--- src/rtl/debayer_pkg.sv ---
// Shared constants and state encoding for the debayer sequencer.
package debayer_pkg;

  localparam int SIZE_X = 640;
  localparam int SIZE_Y = 480;
  localparam int ADDR_W = 19;

  typedef enum logic [2:0] {
    S_IDLE,
    S_WAIT_VSYNC,
    S_ACTIVE,
    S_FLUSH,
    S_DONE
  } state_e;

endpackage

--- src/rtl/debayer_if.sv ---
// Sensor input and debayer/framebuffer control bundle.
interface debayer_if;
  import debayer_pkg::*;

  logic              enable;
  logic              vsync;
  logic              pix_valid;
  logic [7:0]        raw_in;
  logic              deb_rst;
  logic              deb_en;
  logic [ADDR_W-1:0] deb_addr;
  logic [7:0]        deb_raw;
  logic              wr_en;
  logic [ADDR_W-1:0] wr_addr;
  logic              frame_done;
  logic              busy;
  logic              err_short;

  modport master (
    output enable, vsync, pix_valid, raw_in,
    input  deb_rst, deb_en, deb_addr, deb_raw,
    input  wr_en, wr_addr, frame_done, busy, err_short
  );

  modport slave (
    input  enable, vsync, pix_valid, raw_in,
    output deb_rst, deb_en, deb_addr, deb_raw,
    output wr_en, wr_addr, frame_done, busy, err_short
  );

endinterface

--- src/rtl/debayer_edge_detect.sv ---
// Rising-edge detector against a one-cycle registered copy.
module edge_detect (
  input  logic clk,
  input  logic rst_n,
  input  logic d,
  output logic rise
);

  logic d_q;
  logic d_d;

  assign d_d  = d;
  assign rise = d & ~d_q;

  always_ff @(posedge clk or negedge rst_n) begin
    if (!rst_n) d_q <= 1'b0;
    else        d_q <= d_d;
  end

endmodule

--- src/rtl/debayer_seq.sv ---
// Frame sequencer feeding a raw sample stream through a fixed-latency
// debayer and steering its RGB output into a framebuffer.
module debayer_seq #(
  parameter int SIZE_X = debayer_pkg::SIZE_X,
  parameter int SIZE_Y = debayer_pkg::SIZE_Y,
  parameter int LAT    = SIZE_X + 1
) (
  input logic      clock,
  input logic      reset,
  debayer_if.slave io
);
  import debayer_pkg::*;

  localparam int NPIX = SIZE_X * SIZE_Y;
  localparam logic [ADDR_W-1:0] LAST  = ADDR_W'(NPIX - 1);
  localparam logic [ADDR_W-1:0] LAT_C = ADDR_W'(LAT);

  if (NPIX > (1 << ADDR_W)) begin : g_size_chk
    $error("SIZE_X*SIZE_Y exceeds the 19-bit pixel index");
  end

  state_e            state_q, state_d;
  logic [1:0]        sync_q, sync_d;
  logic [ADDR_W-1:0] in_cnt_q, in_cnt_d;
  logic [ADDR_W-1:0] out_cnt_q, out_cnt_d;
  logic [ADDR_W-1:0] en_cnt_q, en_cnt_d;
  logic [ADDR_W-1:0] fl_cnt_q, fl_cnt_d;
  logic [ADDR_W-1:0] deb_addr_q, deb_addr_d;
  logic [7:0]        deb_raw_q, deb_raw_d;
  logic              deb_rst_q, deb_rst_d;
  logic              deb_en_q, deb_en_d;
  logic              wr_en_q, wr_en_d;
  logic              done_q, done_d;
  logic              err_q, err_d;
  logic              vs_rise;
  logic              busy;

  edge_detect u_vs (
    .clk   (clock),
    .rst_n (reset),
    .d     (io.vsync),
    .rise  (vs_rise)
  );

  always_comb begin
    state_d    = state_q;
    sync_d     = {sync_q[0], 1'b1};
    in_cnt_d   = in_cnt_q;
    out_cnt_d  = out_cnt_q;
    fl_cnt_d   = fl_cnt_q;
    deb_addr_d = deb_addr_q;
    deb_raw_d  = '0;
    deb_rst_d  = 1'b0;
    deb_en_d   = 1'b0;
    done_d     = 1'b0;
    err_d      = err_q;
    // en_cnt saturates at LAT: only the threshold matters
    en_cnt_d = (deb_en_q && en_cnt_q < LAT_C) ? en_cnt_q + 1'b1 : en_cnt_q;
    wr_en_d  = deb_en_q && (en_cnt_q >= LAT_C);
    if (wr_en_q && out_cnt_q != LAST) out_cnt_d = out_cnt_q + 1'b1;

    unique case (state_q)
      S_IDLE: begin
        if (io.enable && sync_q[1]) begin
          state_d = S_WAIT_VSYNC;
          err_d   = 1'b0;
        end
      end
      S_WAIT_VSYNC, S_ACTIVE: begin
        if (vs_rise) begin
          if (state_q == S_ACTIVE) err_d = 1'b1;
          state_d    = S_ACTIVE;
          deb_rst_d  = 1'b1;
          in_cnt_d   = '0;
          out_cnt_d  = '0;
          en_cnt_d   = '0;
          wr_en_d    = 1'b0;
          deb_addr_d = '0;
        end else if (state_q == S_ACTIVE && io.pix_valid) begin
          deb_en_d   = 1'b1;
          deb_raw_d  = io.raw_in;
          deb_addr_d = in_cnt_q;
          in_cnt_d   = in_cnt_q + 1'b1;
          if (in_cnt_q == LAST) begin
            state_d  = S_FLUSH;
            fl_cnt_d = '0;
          end
        end
      end
      S_FLUSH: begin
        fl_cnt_d = fl_cnt_q + 1'b1;
        // one extra idle cycle lets the last write retire before DONE
        if (fl_cnt_q < LAT_C) begin
          deb_en_d   = 1'b1;
          deb_addr_d = in_cnt_q;
          in_cnt_d   = in_cnt_q + 1'b1;
        end else begin
          state_d = S_DONE;
        end
      end
      S_DONE: begin
        done_d  = 1'b1;
        state_d = io.enable ? S_WAIT_VSYNC : S_IDLE;
      end
      default: state_d = S_IDLE;
    endcase
  end

  always_ff @(posedge clock or negedge reset) begin
    if (!reset) begin
      state_q    <= S_IDLE;
      sync_q     <= '0;
      in_cnt_q   <= '0;
      out_cnt_q  <= '0;
      en_cnt_q   <= '0;
      fl_cnt_q   <= '0;
      deb_addr_q <= '0;
      deb_raw_q  <= '0;
      deb_rst_q  <= 1'b0;
      deb_en_q   <= 1'b0;
      wr_en_q    <= 1'b0;
      done_q     <= 1'b0;
      err_q      <= 1'b0;
    end else begin
      state_q    <= state_d;
      sync_q     <= sync_d;
      in_cnt_q   <= in_cnt_d;
      out_cnt_q  <= out_cnt_d;
      en_cnt_q   <= en_cnt_d;
      fl_cnt_q   <= fl_cnt_d;
      deb_addr_q <= deb_addr_d;
      deb_raw_q  <= deb_raw_d;
      deb_rst_q  <= deb_rst_d;
      deb_en_q   <= deb_en_d;
      wr_en_q    <= wr_en_d;
      done_q     <= done_d;
      err_q      <= err_d;
    end
  end

  always_comb begin
    busy = (state_q == S_WAIT_VSYNC) ||
           (state_q == S_ACTIVE) ||
           (state_q == S_FLUSH);
  end

  assign io.deb_rst    = deb_rst_q;
  assign io.deb_en     = deb_en_q;
  assign io.deb_addr   = deb_addr_q;
  assign io.deb_raw    = deb_raw_q;
  assign io.wr_en      = wr_en_q;
  assign io.wr_addr    = out_cnt_q;
  assign io.frame_done = done_q;
  assign io.busy       = busy;
  assign io.err_short  = err_q;

endmodule
--- src/flat_wrapper.sv ---
// flat-port wrapper written by rule: the top's interface ports become plain ports
module debayer_seq_flat import debayer_pkg::*;
#(
  parameter int SIZE_X = debayer_pkg::SIZE_X,
  parameter int SIZE_Y = debayer_pkg::SIZE_Y,
  parameter int LAT    = SIZE_X + 1
)
  (clock, reset, io_enable, io_vsync, io_pix_valid, io_raw_in, io_deb_rst, io_deb_en, io_deb_addr, io_deb_raw, io_wr_en, io_wr_addr, io_frame_done, io_busy, io_err_short);
  debayer_if io_i ();
  input logic clock;
  input logic reset;
  input wire logic [$bits(io_i.enable)-1:0] io_enable;
  input wire logic [$bits(io_i.vsync)-1:0] io_vsync;
  input wire logic [$bits(io_i.pix_valid)-1:0] io_pix_valid;
  input wire logic [$bits(io_i.raw_in)-1:0] io_raw_in;
  output wire logic [$bits(io_i.deb_rst)-1:0] io_deb_rst;
  output wire logic [$bits(io_i.deb_en)-1:0] io_deb_en;
  output wire logic [$bits(io_i.deb_addr)-1:0] io_deb_addr;
  output wire logic [$bits(io_i.deb_raw)-1:0] io_deb_raw;
  output wire logic [$bits(io_i.wr_en)-1:0] io_wr_en;
  output wire logic [$bits(io_i.wr_addr)-1:0] io_wr_addr;
  output wire logic [$bits(io_i.frame_done)-1:0] io_frame_done;
  output wire logic [$bits(io_i.busy)-1:0] io_busy;
  output wire logic [$bits(io_i.err_short)-1:0] io_err_short;
  assign io_i.enable = io_enable;
  assign io_i.vsync = io_vsync;
  assign io_i.pix_valid = io_pix_valid;
  assign io_i.raw_in = io_raw_in;
  assign io_deb_rst = io_i.deb_rst;
  assign io_deb_en = io_i.deb_en;
  assign io_deb_addr = io_i.deb_addr;
  assign io_deb_raw = io_i.deb_raw;
  assign io_wr_en = io_i.wr_en;
  assign io_wr_addr = io_i.wr_addr;
  assign io_frame_done = io_i.frame_done;
  assign io_busy = io_i.busy;
  assign io_err_short = io_i.err_short;
  debayer_seq #(.SIZE_X(SIZE_X), .SIZE_Y(SIZE_Y), .LAT(LAT)) u_core (.clock(clock), .reset(reset), .io(io_i));
endmodule
--- config.mk ---
export PLATFORM = asap7
export DESIGN_NAME = debayer_seq_flat
export DESIGN_NICKNAME = d
export VERILOG_FILES = /design/src/rtl/debayer_pkg.sv /design/src/rtl/debayer_if.sv /design/src/rtl/debayer_edge_detect.sv /design/src/rtl/debayer_seq.sv /design/src/flat_wrapper.sv
export SDC_FILE = /design/constraint.sdc
export NUM_CORES = 1
export LEC_CHECK = 0
export ABC_AREA = 0
export BUFFER_PORTS_ARGS = -buffer_cell BUFx2_ASAP7_75t_R
export CAP_MARGIN = 5
export CORE_MARGIN = 1.5
export CORE_UTILIZATION = 32
export CORNER = TC
export CTS_CLUSTER_SIZE = 40
export DETAILED_ROUTE_END_ITERATION = 10
export HOLD_SLACK_MARGIN = 5.0
export PLACE_DENSITY = 0.48
export RECOVER_POWER = 50
export SYNTH_ARGS = -nofsm -noshare
export SYNTH_HDL_FRONTEND = slang
export SYNTH_SLANG_ARGS = --single-unit
--- constraint.sdc ---
# times in ps, capacitances in fF
create_clock -name clock -period 320 [get_ports clock]
set_input_delay 32 -clock clock [delete_from_list [all_inputs] [get_ports clock]]
set_output_delay 32 -clock clock [all_outputs]
set_load 5 [all_outputs]
After elaboration in Yosys (flattened, before gate mapping)
Index checks and enable logic that the tools add are counted.

Eq/ne operators: 16. Mux-type cells: 41. Bitwise logic cells: 2. Reductions and logical operators: 15. Add/sub/neg operators: 4. Magnitude comparators: 3.

Operators with widths (count): $mux 19 (15); $pmux 19 s2 (3); $add 19x1->19 const B (4); $lt 19x10->1 const B (2); $mux 8 (3); $eq 19x19->1 const B (1); $ge 19x10->1 const B (1); $ne 19x19->1 const B (1); $mux 3 (5); $mux 1 (12); $pmux 3 s4 (1); $reduce_and 4->1 (3); $ne 2x1->1 const B (5); $eq 3x2->1 const B (2); $ne 2x2->1 const B (3); $ne 3x2->1 const B (2); $logic_and 1x1->1 (5); $pmux 1 s2 (2); $reduce_bool 2->1 (2); $eq 3x1->1 const B (1); $eq 3x3->1 const B (1); $logic_not 3->1 (1); $reduce_and 3->1 (1); $logic_or 1x1->1 (2); 3 further kinds (3).

Output and inout port bits: 52. Flip-flop bits (word level): 114. Word-level logic and storage cells: 95.

Longest topological paths before layout
Gate-level depths: netlist (run 1).

Word-level depth: 5. Mapped depth: 9. Mapped depth without buffers: 6.

Modules after synthesis
A second synthesis (run 1) with hierarchy kept.

Cells, all modules: 552. Area total of the unflattened synthesis: 83.864 µm².

Modules (own cells, without submodules): debayer_seq (area each 83.296 µm², sequential area each 42.836 µm², instances 1, cells each 549); edge_detect (area each 0.569 µm², sequential area each 0.379 µm², instances 1, cells each 3).

Least setup slack after synthesis (run 1)
Ideal clock, no wire load.

Path type: reg2reg. From: reg u_core.fl_cnt_q[5]. To: reg u_core.fl_cnt_q[18]. Data required time: 311.3 ps. Buffers on the path: 0. Data arrival time: 365.4 ps. Cell stages (with the launch flop): 7. Path slack: -54.0 ps. Cells stage by stage: DFFASRHQNx1 OR5x1 OR4x1 OR5x1 OR4x1 OA211x2 AO221x1.

Longest elaborated chain between the ends: 2.

Ends and longest elaborated chain: start: declaration (RTL line debayer_seq.sv:27) `logic [ADDR_W-1:0] fl_cnt_q, fl_cnt_d;`; start signal: assignment (RTL line debayer_seq.sv:130) `fl_cnt_q <= fl_cnt_d;`; $add 19x1->19 (RTL line debayer_seq.sv:91) `fl_cnt_d = fl_cnt_q + 1'b1;`; $pmux 19 s2 (RTL line debayer_seq.sv:62) `unique case (state_q)`.

No other way between the ends. A chain may end at the register's enable or synchronous reset.

Final worst setup path (run 1)
From: reg u_core.in_cnt_q[0]. To: reg u_core.in_cnt_q[18].

Longest elaborated chain between the ends: 4. Elaborated cells on any way between the ends: 5. Classes of those cells: add/sub (1); mux (4).

Ends and longest elaborated chain: start: declaration (RTL line debayer_seq.sv:24) `logic [ADDR_W-1:0] in_cnt_q, in_cnt_d;`; start signal: assignment (RTL line debayer_seq.sv:127) `in_cnt_q <= in_cnt_d;`; $add 19x1->19 * (RTL line debayer_seq.sv:83, debayer_seq.sv:96); $mux 19 (RTL line debayer_seq.sv:79) `end else if (state_q == S_ACTIVE && io.pix_valid) begin`; $mux 19 (RTL line debayer_seq.sv:70) `if (vs_rise) begin`; $pmux 19 s2 * (RTL line debayer_seq.sv:62).

Mark *: on every way between the ends. The rest lies on a longest branch, timed or not. The select of a mux whose other input is x is not followed.

==> results of run 1 <==
[flip-flops by register name, indices dropped and copies added (netlist names)]
name / flops
u_core.sync_q: 2
u_core.io.deb_rst: 1
u_core.en_cnt_q: 19
u_core.state_q: 3
u_core.io.deb_raw: 8
u_core.io.wr_en: 1
u_core.io.wr_addr: 19
u_core.io.deb_addr: 19
u_core.io.err_short: 1
u_core.u_vs.d_q: 1
u_core.io.deb_en: 1
u_core.in_cnt_q: 19
u_core.io.frame_done: 1
u_core.fl_cnt_q: 19
[cells in the final DEF (no fill, tap or decap), types with 5 or more instances in the layout]
master	n
BUFx3	77
AND2x2	20
AND4x1	6
BUFx8	5
OR2x2	11
NOR2x1	11
OR5x1	8
NAND2x1	30
OR4x1	29
OA211x2	7
BUFx6f	7
XOR2x2	13
OAI22x1	15
OAI21x1	23
AND3x1	41
OR3x1	35
DFFASRHQNx1	114
INVx1	79
TIEHIx1	115
BUFx10	18
BUFx2	100
AO21x1	15
OA21x2	9
XNOR2x2	6
AOI21x1	12
[kinds of logic after synthesis]
logic type | count (synthesis) | share of synthesized area
AO/OA/AOI/OAI | 93 | 0.136
XOR/XNOR | 19 | 0.0375
buffers and inverters | 105 | 0.0672
flip-flops | 114 | 0.531
other | 1 | 0.000538
AND/OR/NAND/NOR | 199 | 0.227
[layout make-up]
cell class / count / area share
Clock buffer: 26 / 0.0444
Timing Repair Buffer: 182 / 0.138
Tap cell: 116 / 0.0313
Clock inverter: 6 / 0.00459
Sequential cell: 114 / 0.400
Inverter: 79 / 0.0320
Multi-Input combinational cell: 311 / 0.303
Tie cell: 115 / 0.0466
[power groups by stage]
stage | clock, mW | sequential (mW) | combinational [mW]
after global placement | 0 | 0.378 | 0.614
after CTS | 0.498 | 0.372 | 0.626
after detailed placement | 0 | 0.378 | 0.616
after floorplan | 0 | 0.387 | 0.467
final | 0.492 | 0.372 | 0.640
after global routing | 0.514 | 0.375 | 0.675
[critical path: cells and delay by family, from the launching register on]
kind / cells / cell delay, ps
and+or+nand+nor: 5 / 187
DFF: 1 / 61
xor gates and xnor gates: 1 / 35
buffers and inverters: 1 / 23
[timing repair]
action	4_1_cts	5_1_grt
hold buffers	31	1
hold endpoints to repair	48	12
setup buffers	1	5
setup endpoints to repair	7	12
cloned	0	0
pin swaps	10	6
gates resized for setup	1	3
[through the flow]
step / instance area [µm²] / total power [mW] / hold WS (ps) / worst slack [ps] / cells
floorplan: 86.6 / 0.854 / 10.8 / -45.1 / 645
global placement: 99.8 / 0.991 / 39.5 / -8.40 / 879
detailed placement: 99.8 / 0.994 / 39.7 / -10.1 / 879
CTS: 108 / 1.50 / 5.24 / -7.17 / 943
global route: 108 / 1.56 / 7.94 / -12.0 / 949
finish: 108 / 1.50 / 8.66 / -6.87 / 949
[layer usage]
layer  track usage  up-vias
M7               0        -
M6               0        0
M5          0.0106        0
M4          0.0235       27
M3           0.112      222
M2           0.135     3300
M1               -     2270
[worst max path at each step]
stage / cells after the start / to / slack, ps / startpoint
floorplan: 7 / u_core.fl_cnt_q[18] / -45 / u_core.fl_cnt_q[1]
global placement: 7 / u_core.fl_cnt_q[16] / -8 / u_core.fl_cnt_q[7]
detailed placement: 7 / u_core.fl_cnt_q[16] / -10 / u_core.fl_cnt_q[7]
CTS: 7 / u_core.in_cnt_q[18] / -7 / u_core.in_cnt_q[0]
global route: 6 / u_core.fl_cnt_q[18] / -12 / u_core.fl_cnt_q[5]
finish: 7 / u_core.in_cnt_q[18] / -7 / u_core.in_cnt_q[0]
==> flow_summary.yaml, run 1 <==
layout:
  antenna_cells: 0
  multi_input_area_um2: 32.8
  nets: 833
  nFillCells: 1282
  postLayoutCoreUtil: 0.433
  areaGrowthSynthToFinish_pct: 32.8
  regArea_um2: 43.2
  drive_gt1_frac: 0.345
drt:
  drt_wl_total_um: 1680
  ant_nets: 0
  drt_iter0_drc: 149
  wl_m4_um: 125
  drc: 0
  wl_m2_um: 718
  wl_per_cell_um: 1.77
  vias: 5819
  dr.pass1.iters: 4
  m3_length_um: 814
  top_layer_used: "M5"
  vias_per_cell: 6.13
cts:
  cts.sinks: 114
  clk_latency_ps: 83
  clockBufferDepth: 2
  cts_inserted_buffers: 17
  h-tree-depth: 4
  clk_pin_slew_ps: 14
  cts_root_buf: "BUFx4"
  tritoncts: "done"
worst_hold_path:
  holdCritStartpoint: "io_pix_valid"
  whs_path_depth: 4
  hp-class: "primary input to flip-flop"
  whs_endpoint: "u_core.io.deb_en"
pwr:
  p_per_area_mw_per_mm2: 13900
  power.switching_fraction: 0.385
  p_seq_frac: 0.247
  combPwrFrac: 0.426
  p_switching_mw: 0.578
  leakage_nw: 86.0
  clock_power_share: 0.327
  p_int_mw: 0.925
  ir_drop_uv: 4230
global_route:
  gr-usage-all-layers: 0.0574
  grt_max_degree: 76
  grt_pass1_vias: 5542
  grt_pass1_wl_um: 2740
  grt_overflow_total: 0
critical_path:
  crit_chain: "OR3x1 > OR5x1 > BUFx3 > OR3x1 > OR4x1 > XOR2x2 > AND2x2"
  path_class: "flip-flop to flip-flop"
  worst-path-max-fanout: 3
  worstPathRequired_ps: 382
  start_kind: "flip-flop"
  crit_path_max_incr_delay_ps: 61
  critical_path.most_common_cell: "OR3x1"
  crit_path_top_delay_cell: "DFFASRHQNx1"
  reg2reg_depth: 7
  crit-reg2reg-capture: "u_core.in_cnt_q[18]"
  cp.arrival_ps: 389
  r2r_slack_ps: -7
  setup.worst_path.end_class: "flip-flop"
  r2r_start: "u_core.in_cnt_q[0]"
floorplan:
  io_pins: 65
  die_x_um: 18.9
  core_um2: 249
  row_count: 58
  die-area_um2: 359
  fp.dieH_um: 18.9
  start_util: 0.326
logic_synthesis:
  synth_area_leaders: "DFFASRHQNx1 53%, AND3x1 4.4%, INVx1 4.2%"
  ys_ff_latch: 114
  synthCells: 531
  yosysSeqAreaShare: 0.531
  synth_top_area_cell: "DFFASRHQNx1"
  synth_most_common_cell: "DFFASRHQNx1"
  yosysUniqueCellTypes: 32
  yosys_warnings: 1
  synth_area_um2: 81.3
  synth_top_flop_cell: "DFFASRHQNx1"
  synth_commonest_cells: "114 x DFFASRHQNx1, 79 x INVx1, 41 x AND3x1"
  async_reset_ff_frac: 1.00
  syn_area_per_cell_um2: 0.153
  synth_top_area_share: 0.531
timing:
  max-slew-margin-rel: -0.0698
  finalCritPeriodShare: 1.02
  post-route-min-period_ps: 327
  fin_tns_setup_ps: -10.7
  skew_ps: 5.69
  max_clock_freq_mhz: 3060
  finalSetupViolCount: 4
  hold_viol_final: 0
  setup_slack_ps: -6.87
  grt_setup_unrepaired: "yes"
  final-max-slew-violation-count: 76
  tightest_slew_ps: 342
placed_design:
  gp_congestion: 0.515
  dp_hpwl_um: 1190
  place.port_buffers: 64
run_status:
  violations: "max-slew violations, negative setup slack"
  status: "finished with violations"
job:
  maxCapViolations: 0
(Power assumes the default switching activity.)
==> inputs of run 2 (changes only) <==
- CELL_PAD_IN_SITES_DETAIL_PLACEMENT: unset -> 1
- CELL_PAD_IN_SITES_GLOBAL_PLACEMENT: unset -> 1
- CTS_CLUSTER_DIAMETER: unset -> 20
- GPL_TIMING_DRIVEN: unset -> 0
- PLACE_DENSITY: 0.48 -> 0.57
==> run 2 against run 1 <==
- largest power group unchanged
- first-iteration DRC count fell by 35%
- die area did not move
- the run ends with negative setup slack unresolved
- via count rose by 3.4%
- combinational power rose by 9.7%
- worst setup slack got worse by 17 ps
- sequential cell count did not move
- clock skew rose by 0.81 ps
- largest cell class unchanged
- worst hold slack improved by 4.8 ps
- core utilization rose by 0.30 points
- sequential power barely moved
- non-clock buffer count rose by 2
==> flow_summary.yaml, run 2 (same netlist as run 1, synthesis figures left out) <==
run_status:
  status: "finished with violations"
  violations: "negative setup slack"
timing:
  skew_ps: 6.49
  max_clock_freq_mhz: 2910
  post-route-min-period_ps: 344
  max-slew-margin-rel: 0.230
  setup_slack_ps: -23.8
  hold_viol_final: 0
  finalSetupViolCount: 11
  hold_ws_ps: 13.4
  fin_tns_setup_ps: -116
  final-max-slew-violation-count: 0
  tightest_slew_ps: 246
  finalCritPeriodShare: 1.07
  grt_setup_unrepaired: "yes"
cts:
  cts_root_buf: "BUFx4"
  cts.sinks: 114
  clk_latency_ps: 84
  clk_pin_slew_ps: 16
  h-tree-depth: 4
  cts_inserted_buffers: 17
  tritoncts: "done"
  clockBufferDepth: 2
job:
  maxCapViolations: 0
floorplan:
  die-area_um2: 359
  row_count: 58
  core_um2: 249
  die_x_um: 18.9
  fp.dieH_um: 18.9
  start_util: 0.326
  io_pins: 65
drt:
  drc: 0
  ant_nets: 0
  dr.pass1.iters: 3
  vias: 6015
  vias_per_cell: 6.32
  drt_iter0_drc: 97
  drt_wl_total_um: 1880
  wl_per_cell_um: 1.98
critical_path:
  start_kind: "flip-flop"
  path_class: "flip-flop to flip-flop"
  cp.arrival_ps: 407
  worstPathRequired_ps: 383
  worst-path-max-fanout: 4
  setup.worst_path.end_class: "flip-flop"
placed_design:
  gp_congestion: 0.516
  place.port_buffers: 64
  dp_hpwl_um: 1230
  placed_cell_area_um2: 95.4
pwr:
  ir_drop_uv: 4020
  p_per_area_mw_per_mm2: 14100
  leakage_nw: 86.3
  p_total_mw: 1.54
worst_hold_path:
  hp-class: "primary input to flip-flop"
layout:
  areaGrowthSynthToFinish_pct: 33.8
  drive_gt1_frac: 0.352
  nets: 836
  most-common-layout-cells: "115 x TIEHIx1, 114 x DFFASRHQNx1, 107 x BUFx2"
  layout_commonest_cell: "TIEHIx1"
  fin_area_um2: 109
  antenna_cells: 0
  postLayoutCoreUtil: 0.436
global_route:
  gr-usage-all-layers: 0.0646
  grt_overflow_total: 0
  grt_pass1_wl_um: 3060
  grt_pass1_vias: 5931
  grt_max_degree: 53
[run 2: changes by cell type in the layout (fill, tap and decap cells not counted), sizes merged]
cell and delta:
NOR2 +1, BUF -6, INV +8
[run 2: per-stage QoR]
| step | std cells | setup slack [ps] |
|---|---|---|
| floorplan | 645 | -45.1 |
| global placement | 825 | -64.9 |
| detailed placement | 827 | -64.1 |
| CTS | 946 | -27.6 |
| global route | 952 | -31.8 |
| finish | 952 | -23.8 |
[run 2: what timing repair did]
item | CTS | global route
setup buffers | 55 | 7
setup endpoints to repair | 62 | 62
cloned | 1 | 1
hold endpoints to repair | 38 | 0
gates resized for setup | 25 | 9
pin swaps | 35 | 24
hold buffers | 32 | 0
[run 2: power breakdown]
group / switching (mW) / total (mW) / internal (mW) / leakage (nW)
clock network: 0.209 / 0.463 / 0.254 / 6.90
registers: 0.0299 / 0.371 / 0.341 / 16.7
logic: 0.389 / 0.702 / 0.313 / 62.7
[run 2: layer usage]
metal  vias up  track usage  wire length, µm
M7           -            0                0
M5           0       0.0154               28
M3         197        0.132              946
M2        3504        0.147              795
M6           0            0                0
M1        2277            -                -
M4          37       0.0207              114
[run 2: final cells by class]
class | instances | area [µm²]
Buffer | 23 | 2.48
Clock buffer | 18 | 3.57
Clock inverter | 14 | 1.30
Fill cell | 1590 | 141
Inverter | 79 | 3.47
Multi-Input combinational cell | 312 | 33.2
Sequential cell | 114 | 43.2
Tap cell | 116 | 3.38
Tie cell | 115 | 5.03
Timing Repair Buffer | 161 | 13.1
[run 2: worst paths after layout]
kind	start	to	slack, ps	cells after the start
min reg2reg	u_core.sync_q[0]	u_core.sync_q[1]	47	1
max in group asynchronous	reset	u_core.fl_cnt_q[11]	194	5
max	u_core.in_cnt_q[9]	u_core.in_cnt_q[18]	-24	7
min	io_raw_in[5]	u_core.io.deb_raw[5]	13	5
max reg2reg	u_core.in_cnt_q[9]	u_core.in_cnt_q[18]	-24	7
min in group asynchronous	reset	u_core.io.wr_addr[1]	38	5
[run 2: worst max-delay path: stages (launching register included)]
cell and delay [ps]:
DFFASRHQNx1 72, OR3x1 38, OR5x1 56, BUFx3 25, OR3x1 33, OR4x1 46, XOR2x2 35, AND2x2 19
==> inputs of run 3 (changes only) <==
- CORE_UTILIZATION: 32 -> 25
- PLACE_DENSITY: 0.57 -> 0.46
==> run 3 against run 2 <==
- the flow still finishes with violations (negative setup slack)
- wire length is 5.9% higher
- via count is 0.25% higher
- maximum frequency is 2.4% higher
- global-route usage is 0.89 points lower
- non-clock buffer count is 2 lower
- cell count is 1.5% higher
- sequential share of layout area is 0.26 points lower
- sequential cell count stayed put
- combinational power hardly changed
- worst hold slack better by 0.17 ps
- sequential power hardly changed
- clock-buffer cell count is 1 higher
==> flow_summary.yaml, run 3 (same netlist as run 1, synthesis figures left out) <==
run_status:
  status: "finished with violations"
  violations: "negative setup slack"
floorplan:
  start_util: 0.254
  die_x_um: 21.0
  fp.dieH_um: 21.0
  io_pins: 65
  die-area_um2: 443
  row_count: 66
  core_um2: 320
cts:
  clockBufferDepth: 2
  tritoncts: "done"
  cts_root_buf: "BUFx4"
  clk_pin_slew_ps: 15
  cts_inserted_buffers: 17
  h-tree-depth: 4
  cts.sinks: 114
  clk_latency_ps: 84
drt:
  drt_iter0_drc: 116
  drc: 0
  m3_length_um: 988
  wl_m2_um: 884
  ant_nets: 0
  wl_m4_um: 102
  wl_per_cell_um: 2.07
  dr.pass1.iters: 3
  drt_wl_total_um: 2000
  vias_per_cell: 6.24
  vias: 6030
job:
  maxCapViolations: 0
pwr:
  p_int_mw: 0.911
  ir_drop_uv: 3360
  p_seq_frac: 0.240
  combPwrFrac: 0.453
  leakage_nw: 86.0
  p_per_area_mw_per_mm2: 14100
  p_switching_mw: 0.632
  p_total_mw: 1.54
  clock_power_share: 0.307
  power.switching_fraction: 0.410
layout:
  areaGrowthSynthToFinish_pct: 34.7
  antenna_cells: 0
  stdcell_count: 966
  postLayoutCoreUtil: 0.342
  nFillCells: 1823
  most-common-layout-cells: "115 x TIEHIx1, 114 x DFFASRHQNx1, 108 x BUFx2"
  nets: 834
  drive_gt1_frac: 0.354
  layout_commonest_cell: "TIEHIx1"
timing:
  setup_slack_ps: -15.7
  skew_ps: 6.42
  tightest_slew_ps: 214
  hold_viol_final: 0
  max_clock_freq_mhz: 2980
  max-slew-margin-rel: 0.330
  finalCritPeriodShare: 1.05
  final-max-slew-violation-count: 0
  post-route-min-period_ps: 336
  grt_setup_unrepaired: "yes"
  finalSetupViolCount: 17
critical_path:
  crit_start: "u_core.in_cnt_q[3]"
  r2r_slack_ps: -16
  path_class: "flip-flop to flip-flop"
  worst-path-max-fanout: 3
  cp.arrival_ps: 398
  worstPathRequired_ps: 382
  crit-reg2reg-capture: "u_core.fl_cnt_q[11]"
  crit_path_end: "u_core.fl_cnt_q[11]"
  reg2reg_depth: 7
  r2r_start: "u_core.in_cnt_q[3]"
  setup.worst_path.end_class: "flip-flop"
  start_kind: "flip-flop"
placed_design:
  dp_cells: 843
  dp_slack_ps: -66.6
  place.port_buffers: 64
  dp_hpwl_um: 1310
  gp_congestion: 0.533
global_route:
  use_m4: 0.0192
  top_usage_layer: "M2"
  grt_pass1_vias: 5857
  grt_pass1_wl_um: 3140
  grt_use_m3: 0.113
  grt_max_degree: 43
  gr-usage-all-layers: 0.0557
  grtUsagem2: 0.130
  grt_overflow_total: 0
worst_hold_path:
  hp-class: "primary input to flip-flop"
-- run 3: worst max-delay path: stages, from the launching register on --
cell	delay [ps]
DFFASRHQNx1	62
OR4x1	47
OR5x1	59
OR4x1	47
BUFx3	27
AND2x4	21
OR4x1	37
AOI21x1	13
-- run 3: final cells by class --
type | count | area, µm² | area share
Multi-Input combinational cell | 312 | 33.3 | 0.304
Buffer | 23 | 2.32 | 0.0212
Sequential cell | 114 | 43.2 | 0.395
Tap cell | 132 | 3.85 | 0.0351
Tie cell | 115 | 5.03 | 0.0459
Inverter | 79 | 3.47 | 0.0317
Clock inverter | 13 | 1.63 | 0.0149
Clock buffer | 19 | 3.75 | 0.0342
Timing Repair Buffer | 159 | 12.9 | 0.118
-- run 3: what timing repair did --
item | CTS | global route
setup buffers | 50 | 10
pin swaps | 28 | 26
setup endpoints to repair | 69 | 63
endpoints found under the hold margin | 42 | 0
gates cloned | 1 | 1
resized for setup | 28 | 9
hold buffers | 32 | 0
-- run 3: power groups by stage --
stage,Combinational (mW),Sequential (mW),Clock [mW]
after detailed placement,0.572,0.394,0
after floorplan,0.467,0.387,0
after global placement,0.567,0.394,0
after global routing,0.736,0.373,0.497
final,0.699,0.371,0.473
after CTS,0.693,0.370,0.482
-- run 3: routing by layer --
metal | up-vias | share of wire
M7 | - | 0
M6 | 0 | 0
M5 | 0 | 0.011
M4 | 28 | 0.051
M3 | 176 | 0.49
M2 | 3553 | 0.44
M1 | 2273 | -
-- run 3: worst min path at each step --
stage / slack [ps] / depth (start not counted) / from / to
6_report: 14 / 5 / io_raw_in[4] / u_core.io.deb_raw[4]
5_1_grt: 8 / 5 / io_raw_in[0] / u_core.io.deb_raw[0]
4_1_cts: 9 / 5 / io_raw_in[3] / u_core.io.deb_raw[3]
3_5_place_dp: 39 / 1 / io_vsync / u_core.u_vs.d_q
3_3_place_gp: 39 / 1 / io_vsync / u_core.u_vs.d_q
2_1_floorplan: 11 / 0 / reset / u_core.en_cnt_q[0]
-- run 3: stage by stage --
step | area [µm²] | hold WS [ps] | TNS [ps]
finish | 110 | 13.6 | -78.1
global route | 110 | 8.30 | -300
global placement | 95.1 | 39.4 | -1652
detailed placement | 96.0 | 39.3 | -1650
CTS | 109 | 9.28 | -292
floorplan | 86.6 | 10.8 | -260
